==> config.mk <==
export PLATFORM = asap7
export DESIGN_NAME = reg_bank_p8_loader
export DESIGN_NICKNAME = d
export VERILOG_FILES = /design/src/rtl/reg_bank_p8_loader.sv
export SDC_FILE = /design/constraint.sdc
export NUM_CORES = 1
export LEC_CHECK = 0
export BUFFER_PORTS_ARGS = -buffer_cell BUFx3_ASAP7_75t_R
export CAP_MARGIN = 10
export CORE_UTILIZATION = 27
export CORNER = TC
export DETAILED_ROUTE_END_ITERATION = 8
export PLACE_DENSITY = 0.49
export REMOVE_ABC_BUFFERS = 1
export SLEW_MARGIN = 0
export SYNTH_ARGS = -nofsm -noshare
export SYNTH_HDL_FRONTEND = slang
export SYNTH_SLANG_ARGS = --single-unit
==> constraint.sdc <==
# times in ps, capacitances in fF
create_clock -name clock -period 340 [get_ports clock]
set_input_delay 17 -clock clock [delete_from_list [all_inputs] [get_ports clock]]
set_output_delay 17 -clock clock [all_outputs]
set_load 1 [all_outputs]
==> src/rtl/reg_bank_p8_loader.sv <==
// Sequencer that loads up to eight bank registers by issuing LDn instructions in ascending order.
// Optional build macro REG_BANK_P8_LOADER_NOP_GAP_EN inserts one NOP between consecutive loads.
module reg_bank_p8_loader (
  input  logic        clock,
  input  logic        reset,
  input  logic        start,
  input  logic [7:0]  mask,
  input  logic [63:0] data,
  output logic [11:0] inst,
  output logic        inst_en,
  output logic        busy,
  output logic        done
);

  typedef enum logic [1:0] {
    S_IDLE  = 2'd0,
    S_ISSUE = 2'd1,
    S_DONE  = 2'd2
  } state_t;

  localparam logic [3:0] OP_NOP = 4'h0;
  localparam logic [3:0] OP_LD0 = 4'h1;

  state_t      state_q, state_d;
  logic [7:0]  pend_q, pend_d;
  logic [63:0] data_q;
  logic        empty_q, empty_d;
  logic        gap_q, gap_d;
  logic [11:0] inst_d;
  logic        inst_en_d, busy_d, done_d;
  logic        capture;
  logic [2:0]  low_idx;
  logic [7:0]  low_oh;
  logic [5:0]  byte_base;

  // Lowest pending register; the descending loop lets the smallest set index win.
  always_comb begin
    low_idx = 3'd0;
    for (int i = 7; i >= 0; i--) begin
      if (pend_q[i]) low_idx = 3'(i);
    end
  end

  assign low_oh    = pend_q & (~pend_q + 8'd1);
  assign byte_base = {low_idx, 3'b000};

  // State register plus every registered output and control flag.
  // NOTE: sequential state uses non-blocking assignments so all flops update from pre-edge values.
  always_ff @(posedge clock or negedge reset) begin
    if (!reset) begin
      state_q <= S_IDLE;
      pend_q  <= 8'h00;
      empty_q <= 1'b0;
      gap_q   <= 1'b0;
      inst    <= 12'h000;
      inst_en <= 1'b0;
      busy    <= 1'b0;
      done    <= 1'b0;
    end else begin
      state_q <= state_d;
      pend_q  <= pend_d;
      empty_q <= empty_d;
      gap_q   <= gap_d;
      inst    <= inst_d;
      inst_en <= inst_en_d;
      busy    <= busy_d;
      done    <= done_d;
    end
  end

  // NOTE: the payload copy has no reset; it is only read under a pending-mask bit, which reset clears.
  always_ff @(posedge clock) begin
    if (capture) data_q <= data;
  end

  // Next-state logic.
  // NOTE: every combinational output gets a default first, so no path can infer a latch.
  always_comb begin
    state_d = S_IDLE;
    case (state_q)
      S_IDLE:  state_d = start ? S_ISSUE : S_IDLE;
      S_ISSUE: state_d = (pend_q == 8'h00 && !empty_q) ? S_DONE : S_ISSUE;
      S_DONE:  state_d = S_IDLE;
      default: state_d = S_IDLE;
    endcase
  end

  // Output and datapath next values.
  always_comb begin
    pend_d    = pend_q;
    empty_d   = empty_q;
    gap_d     = gap_q;
    inst_d    = 12'h000;
    inst_en_d = 1'b0;
    busy_d    = 1'b0;
    done_d    = 1'b0;
    capture   = 1'b0;
    case (state_q)
      S_IDLE: begin
        if (start) begin
          capture = 1'b1;
          pend_d  = mask;
          empty_d = (mask == 8'h00);
          gap_d   = 1'b0;
          busy_d  = 1'b1;
        end
      end
      S_ISSUE: begin
        busy_d = 1'b1;
        if (empty_q) begin
          // An empty request spends one quiet cycle so done lands two edges after capture.
          empty_d = 1'b0;
        end else if (pend_q != 8'h00) begin
`ifdef REG_BANK_P8_LOADER_NOP_GAP_EN
          if (gap_q) begin
            inst_d    = {OP_NOP, 8'h00};
            inst_en_d = 1'b1;
            gap_d     = 1'b0;
          end else begin
            inst_d    = {OP_LD0 + {1'b0, low_idx}, data_q[byte_base +: 8]};
            inst_en_d = 1'b1;
            pend_d    = pend_q & ~low_oh;
            gap_d     = ((pend_q & ~low_oh) != 8'h00);
          end
`else
          inst_d    = {OP_LD0 + {1'b0, low_idx}, data_q[byte_base +: 8]};
          inst_en_d = 1'b1;
          pend_d    = pend_q & ~low_oh;
`endif
        end else begin
          done_d = 1'b1;
          busy_d = 1'b0;
        end
      end
      S_DONE: begin
        pend_d  = 8'h00;
        empty_d = 1'b0;
        gap_d   = 1'b0;
      end
      default: begin
        pend_d  = 8'h00;
        empty_d = 1'b0;
        gap_d   = 1'b0;
      end
    endcase
  end

endmodule

==> summary.md, run 1 <==
| Metric | Value |
|---|---|
| Register area share after synthesis | 0.462 |
| Chip height | approximately 17 um |
| Max-Cap Viols | 0 |
| Most numerous cell in the Yosys netlist | AO21x1 |
| Max_slew headroom | 0.522 |
| Ys Warns | 1 |
| Area post-placement | 70.8 um^2 |
| CP endpoint kind | flip-flop |
| Input/output buffers | 89 |
| Cells along the critical path | AND2x4, AO21x2, NAND2x2, BUFx3, AOI211x1, AOI21x1, AOI211x1 |
| RSZ-0062 raised after global routing | false |
| Skew final | between 6 and 7 ps |
| Final setup viols | 0 |
| Distinct cell type count after synthesis | 32 |
| Die ar. | 286 um^2 |
| Detailed placement HPWL | 987 um |
| Pwr per Cell Area | 23700 mW/mm^2 |
| Top cells by area, synth | DFFHQNx1, DFFASRHQNx1, AO21x1 |
| Placed Cells | approximately 630 |
| Final period utilization | 0.933 |
| Worst path slowest cell | DFFASRHQNx1 |
| P_leak | roughly 70 nW |
| Fin. Hold Viols | 0 |
| Initial Utilization | 0.278 |
| Non-Filler Instances | 844 |
| CTS HTree Levels | 3 |
| Vias in the first global route | 4685 |
| Nets@finish | 806 |
| Fillers | 1134 |
| RD Place Congestion | 0.572 |
| Hold Crit Depth | 4 |
| Die X | between 15 and 20 um |
| Status | finished clean |
| Wirelength per Cell | 1.70 um |
| Combinational share of power | 0.555 |
| Setup TNS Final | 0 ps |
| Mapped Cells | 425 |
| Crit-path max FO | 14 |
| Flop pwr share | 0.324 |
| # IOs | 90 |
| CP max stage delay | 92 ps |
| Drt first pass iters | 3 |
| Top cell type by total area after synthesis | DFFHQNx1 |
| Max Fclk | 3150 MHz |
| Worst min-delay path class | input pin to flip-flop |
| Synth cell count leaders | AO21x1, NOR2x1, DFFHQNx1 |
| Multi-input gate area | approximately 29 um^2 |
| Internal power | 0.00129 W |
| Register area | roughly 28 um^2 |
| Diode count | 0 |
| Reg2reg path depth | 7 |
| FP Rows | 54 |
| Minimum clock period | 317 ps |
| WP depth | 7 |
| Vias | 4996 |
| Area growth, synth to finish | 46.3% |
| Total power draw | 0.00208 W |
| Area of the mapped netlist | 60.1 um^2 |
| Cts repair resizes | 0 |
| Drt via density | between 5 and 6 |
| Post-synth top flop | DFFHQNx1 |
| Detailed router's first-iteration violation count | between 50 and 60 |
| Arr. time, crit path | 374 ps |
| Async set or reset register ratio after synthesis | 0.273 |
| GRT Util Overall | 0.0616 |
| Final Max Slew Viols | 0 |
| Root buffer selected by CTS | BUFx4 |
| Worst Max-Slew Pin Slew | 153 ps |
| CP required | 397 ps |
| Largest net degree at the start of global routing | 71 |
| Switch share | 0.380 |
| Fraction of layout cells with a size suffix above 1 | 0.499 |
| Delay-heaviest family, CP | compound AO/OA/AOI/OAI gates |
| Max clock buf depth | 2 |
| Share of the synthesized area in the top cell type | 0.310 |
| WHS | ~3.5 ps |
| TritonCTS buffer count | 9 |
| Final instance area | about 88 um^2 |
| Critical path class | flip-flop to flip-flop |
| Max IR drop VDD | 6.19 mV |
| Final ANT Viol Nets | 0 |
| Yosys reg bits | 88 |
| Clk Latency, worst-skew pair | roughly 67 ps |
| Clock power share | 0.122 |
| Global-route wire length before repair | 2.25 mm |
| Drt drc | 0 |
| Psw | 0.000792 W |
| Crit-path most repeated cell | AOI211x1 |
| Core area | 217 um^2 |
| Clk pin slew, worst setup/hold paths | 26 ps |
| Overflow after GRT | 0 |
| CTS tree | built |
| DRT Wirelength | 1.43 mm |
| Crit path buf inv count | 1 |
| Clock tree sinks | 88 |
| CP startpoint kind | flip-flop |
| Mapped Avg Cell Area | between 0.1 and 0.15 um^2 |
-- per-stage QoR --
stage          setup WS (ps)   util
2_1_floorplan           -290      -
3_3_place_gp            32.1  0.327
3_5_place_dp            25.0  0.327
4_1_cts                 24.1  0.382
5_1_grt                 8.94  0.406
6_report                22.8  0.406
-- repair_timing --
action	4_1_cts	5_1_grt
hold buffers	129	72
endpoints found under the setup margin	0	0
setup buffers	0	0
hold endpoints to repair	97	36
-- final timing paths --
kind / startpoint / endpoint / slack [ps]
worst max-delay path: pend_q[4] / inst[5] / 23
worst min-delay path: data[32] / data_q[32] / 3
worst max register to register: pend_q[4] / inst[5] / 23
worst min register to register: data_q[56] / data_q[56] / 67
max in group asynchronous: reset / pend_q[1] / 301
min in group asynchronous: reset / inst[8] / 6
-- state kept, by name, indices dropped and copies added, names as in the netlist --
register and cells:
inst_en 1, data_q 64, inst 12, empty_q 1, pend_q 8, done 1
busy 1
-- cell type report --
class	instances	share of cell area
tie	24	0.0119
timing repair buffer	301	0.268
multi-input combinational	283	0.327
clock inverter	2	0.00166
inverter	24	0.0124
sequential	88	0.316
clock buffer	14	0.0275
tap	108	0.0358
-- power by group through the flow --
| stage | Combinational [W] | Clock, W | Sequential, W |
|---|---|---|---|
| floorplan | 0.000883 | 0 | 0.000666 |
| global placement | 0.00103 | 0 | 0.000690 |
| detailed placement | 0.00104 | 0 | 0.000687 |
| CTS | 0.00113 | 0.000257 | 0.000675 |
| global route | 0.00122 | 0.000266 | 0.000684 |
| finish | 0.00116 | 0.000254 | 0.000674 |
-- per-layer routing --
layer | routed length [um] | share of wire | GRT usage
M7 | 0 | 0 | 0
M4 | 100 | 0.070 | 0.0201
M3 | 676 | 0.47 | 0.117
M5 | 56 | 0.039 | 0.0211
M2 | 600 | 0.42 | 0.143
M6 | 0 | 0 | 0
-- cells by family after synthesis --
kind of cell	Yosys count	synth area share
other cells	1	0.000727
xor+xnor	1	0.00267
flops	88	0.462
buf+inv	53	0.0589
compound gates	164	0.300
simple gates	118	0.176
-- worst register-to-register path, stage by stage (launching register included) --
cell and delay [ps]:
DFFASRHQNx1 92, AND2x4 38, AO21x2 31, NAND2x2 27
BUFx3 45, AOI211x1 35, AOI21x1 20, AOI211x1 21
-- cells in the final DEF, fill, tap and decap left out, drive strengths merged --
cell type  synthesis  routed
AND2               9       9
OR3                3       3
TIEHI              1      24
NOR2              67      67
AO32               1       1
NAND2             13      13
OA211              9       9
XNOR2              1       1
AOI21             18      18
AO221             10      10
AND4               2       2
AOI211            14      14
OR2                2       2
AO21              70      70
OAI21              7       7
OR5                2       2
INV               24      26
DFFASRHQN         24      24
AO22              12      12
BUF               29     315
AND3              18      18
DFFHQN            64      64
OA21              23      23
OR4                2       2
Note: power is estimated with default switching activity, not from simulation.
==> inputs of run 2 (changes only) <==
Settings changed: SETUP_SLACK_MARGIN set to 40.0.
==> run 2 against run 1 <==
  * Non-clock buffer count increased by 13
  * Design area increased by 1.6%
  * Clock power is essentially flat
  * Largest cell class unchanged
==> summary.md, run 2 (synthesis results as in run 1) <==
| Metric | Value |
|---|---|
| Overflow after GRT | 0 (unchanged) |
| Final setup viols | 0 (unchanged) |
| CTS HTree Levels | 3 (unchanged) |
| Internal reg-to-reg setup slack | 51 ps (was 23 ps) |
| Max clock buf depth | 2 (unchanged) |
| P_leak | 70.6 nW (was 68.4 nW) |
| Vias in the first global route | 4770 (was 4685) |
| Largest net degree at the start of global routing | 71 (unchanged) |
| Critical path class | flip-flop to flip-flop (unchanged) |
| Status | finished clean (unchanged) |
| Combinational share of power | 0.569 (was 0.555) |
| Clk Latency, worst-skew pair | 67 ps (about the same) |
| Worst min-delay path class | input pin to flip-flop (unchanged) |
| CP endpoint kind | flip-flop (unchanged) |
| TritonCTS buffer count | 9 (unchanged) |
| CP startpoint kind | flip-flop (unchanged) |
| Drt via density | 5.88 (was 5.92) |
| Worst Max-Slew Pin Slew | 161 ps (was 153 ps) |
| Flop pwr share | 0.312 (was 0.324) |
| Max_slew headroom | 0.498 (was 0.522) |
| Chip height | 16.9 um (unchanged) |
| Input/output buffers | 89 (unchanged) |
| Die X | 16.9 um (unchanged) |
| Hold Path Origin | data[32] (unchanged) |
| # IOs | 90 (unchanged) |
| Pwr per Cell Area | 23800 mW/mm^2 (was 23700 mW/mm^2) |
| Final Max Slew Viols | 0 (unchanged) |
| Capture point of the worst reg-to-reg path | pend_q[5] (was inst[5]) |
| Global-route wire length before repair | 2.30 mm (was 2.25 mm) |
| RSZ-0062 raised after global routing | false (unchanged) |
| Setup WS pre-CTS | 25.0 ps (unchanged) |
| Wirelength per Cell | 1.71 um (was 1.70 um) |
| Diode count | 0 (unchanged) |
| Clock power share | 0.119 (was 0.122) |
| Reg2reg path depth | 7 (unchanged) |
| RD Place Congestion | 0.572 (unchanged) |
| Drt drc | 0 (unchanged) |
| Area growth, synth to finish | 48.7% (was 46.3%) |
| Root buffer selected by CTS | BUFx4 (unchanged) |
| DRT Wirelength | 1.47 mm (was 1.43 mm) |
| WHS Endpoint | data_q[32] (unchanged) |
| Detailed placement HPWL | 987 um (unchanged) |
| Final period utilization | 0.851 (was 0.933) |
| Arr. time, crit path | 339 ps (was 374 ps) |
| Setup TNS Final | 0 ps (unchanged) |
| Most common cell after layout, fill and taps aside | BUFx2 (unchanged) |
| Max Fclk | 3460 MHz (was 3150 MHz) |
| Max-Cap Viols | 0 (unchanged) |
| Detailed router's first-iteration violation count | 59 (was 56) |
| Max IR drop VDD | 5.55 mV (was 6.19 mV) |
| Fraction of layout cells with a size suffix above 1 | 0.509 (was 0.499) |
| Fin. Hold Viols | 0 (unchanged) |
| Clock tree sinks | 88 (unchanged) |
| Most frequent cells in the layout | BUFx2, BUFx3, AO21x1, NOR2x1, DFFHQNx1 (unchanged) |
| Setup ws final | 50.8 ps (was 22.8 ps) |
| Skew final | 5.86 ps (was 6.05 ps) |
| Core area | 217 um^2 (unchanged) |
| Final ANT Viol Nets | 0 (unchanged) |
| Hold Crit Depth | 4 (unchanged) |
| Initial Utilization | 0.278 (unchanged) |
| Internal power | 0.00132 W (was 0.00129 W) |
| Max reg flops | 64 (unchanged) |
| Fillers | 1137 (was 1134) |
| Nets@finish | 820 (was 806) |
| FP Rows | 54 (unchanged) |
| CTS tree | built (unchanged) |
| Vias | 5043 (was 4996) |
| Die ar. | 286 um^2 (unchanged) |
| Crit-path max FO | 6 (was 14) |
| Largest reg by FF count | data_q (unchanged) |
| Psw | 0.000806 W (was 0.000792 W) |
| Switch share | 0.379 (was 0.380) |
| Drt first pass iters | 3 (unchanged) |
| CP required | 390 ps (was 397 ps) |
| Regs by FF count | data_q x64, inst x12, pend_q x8 (unchanged) |
| Clk pin slew, worst setup/hold paths | 26 ps (about the same) |
| Minimum clock period | 289 ps (was 317 ps) |
| GRT Util Overall | 0.0630 (was 0.0616) |
| Worst R2R Start | pend_q[6] (was pend_q[4]) |
==> run 2: cell count changes in the layout (fill, tap and decap cells not counted) <==
cell,delta
BUFx6f,+2
INVx1,-1
INVx2,+1
BUFx4f,+1
AO22x2,+1
BUFx3,+10
==> run 2: what timing repair did <==
item | CTS | global route
setup buffers | 8 | 5
gates cloned | 1 | 0
pin swaps | 1 | 0
hold buffers | 131 | 70
endpoints found under the setup margin | 7 | 8
hold endpoints to repair | 97 | 36
gates resized for setup | 1 | 4
==> run 2: worst max-delay path by stage <==
stage / slack (ps) / depth (start not counted) / to / start
floorplan: -290 / 2 / pend_q[1] / done
global placement: 32 / 7 / inst[0] / pend_q[3]
detailed placement: 25 / 7 / inst[5] / pend_q[3]
CTS: 43 / 7 / inst[5] / pend_q[3]
global route: 40 / 6 / inst[5] / pend_q[3]
finish: 51 / 7 / pend_q[5] / pend_q[6]
==> run 2: critical path, cell delays in order (launching register included) <==
cell and delay (ps):
DFFASRHQNx1 66, BUFx3 25, AND4x1 43, NAND2x1 18, AO221x1 52, OA21x2 35
OAI21x1 10, AO22x1 23
==> run 2: cell type report <==
| class | count | area (um^2) | area share |
|---|---|---|---|
| clock buffers | 14 | 2.42 | 0.0271 |
| clock inverters | 2 | 0.146 | 0.00163 |
| inverters | 24 | 1.11 | 0.0124 |
| multi-input cells | 284 | 28.9 | 0.323 |
| flip-flops and latches | 88 | 27.8 | 0.310 |
| well taps | 108 | 3.15 | 0.0352 |
| tie cells | 24 | 1.05 | 0.0117 |
| repair buffers | 314 | 24.9 | 0.278 |
==> run 2: metal layers <==
layer | wire, um | share of wire | track usage | vias up
M2 | 626 | 0.43 | 0.146 | 2678
M1 | - | - | - | 2099
M4 | 92 | 0.063 | 0.0201 | 54
M6 | 0 | 0 | 0 | 0
M7 | 0 | 0 | 0 | -
M3 | 699 | 0.48 | 0.122 | 212
M5 | 53 | 0.036 | 0.0211 | 0
==> run 2: per-stage QoR <==
step / util / power [W] / instance area (um^2) / cells / hold WS [ps]
3_5_place_dp: 0.327 / 0.00172 / 70.8 / 627 / 26.6
2_1_floorplan: - / 0.00155 / 58.7 / 419 / -4.16
5_1_grt: 0.413 / 0.00222 / 89.4 / 858 / -0.130
3_3_place_gp: 0.327 / 0.00172 / 70.8 / 627 / 26.6
4_1_cts: 0.387 / 0.00209 / 83.7 / 783 / -33.4
6_report: 0.413 / 0.00213 / 89.4 / 858 / 3.46
==> run 2: power by group through the flow <==
| stage | sequential (W) | clock [W] | combinational [W] |
|---|---|---|---|
| 4_1_cts | 0.000669 | 0.000257 | 0.00117 |
| 2_1_floorplan | 0.000666 | 0 | 0.000883 |
| 3_3_place_gp | 0.000690 | 0 | 0.00103 |
| 3_5_place_dp | 0.000687 | 0 | 0.00104 |
| 5_1_grt | 0.000673 | 0.000266 | 0.00128 |
| 6_report | 0.000663 | 0.000254 | 0.00121 |
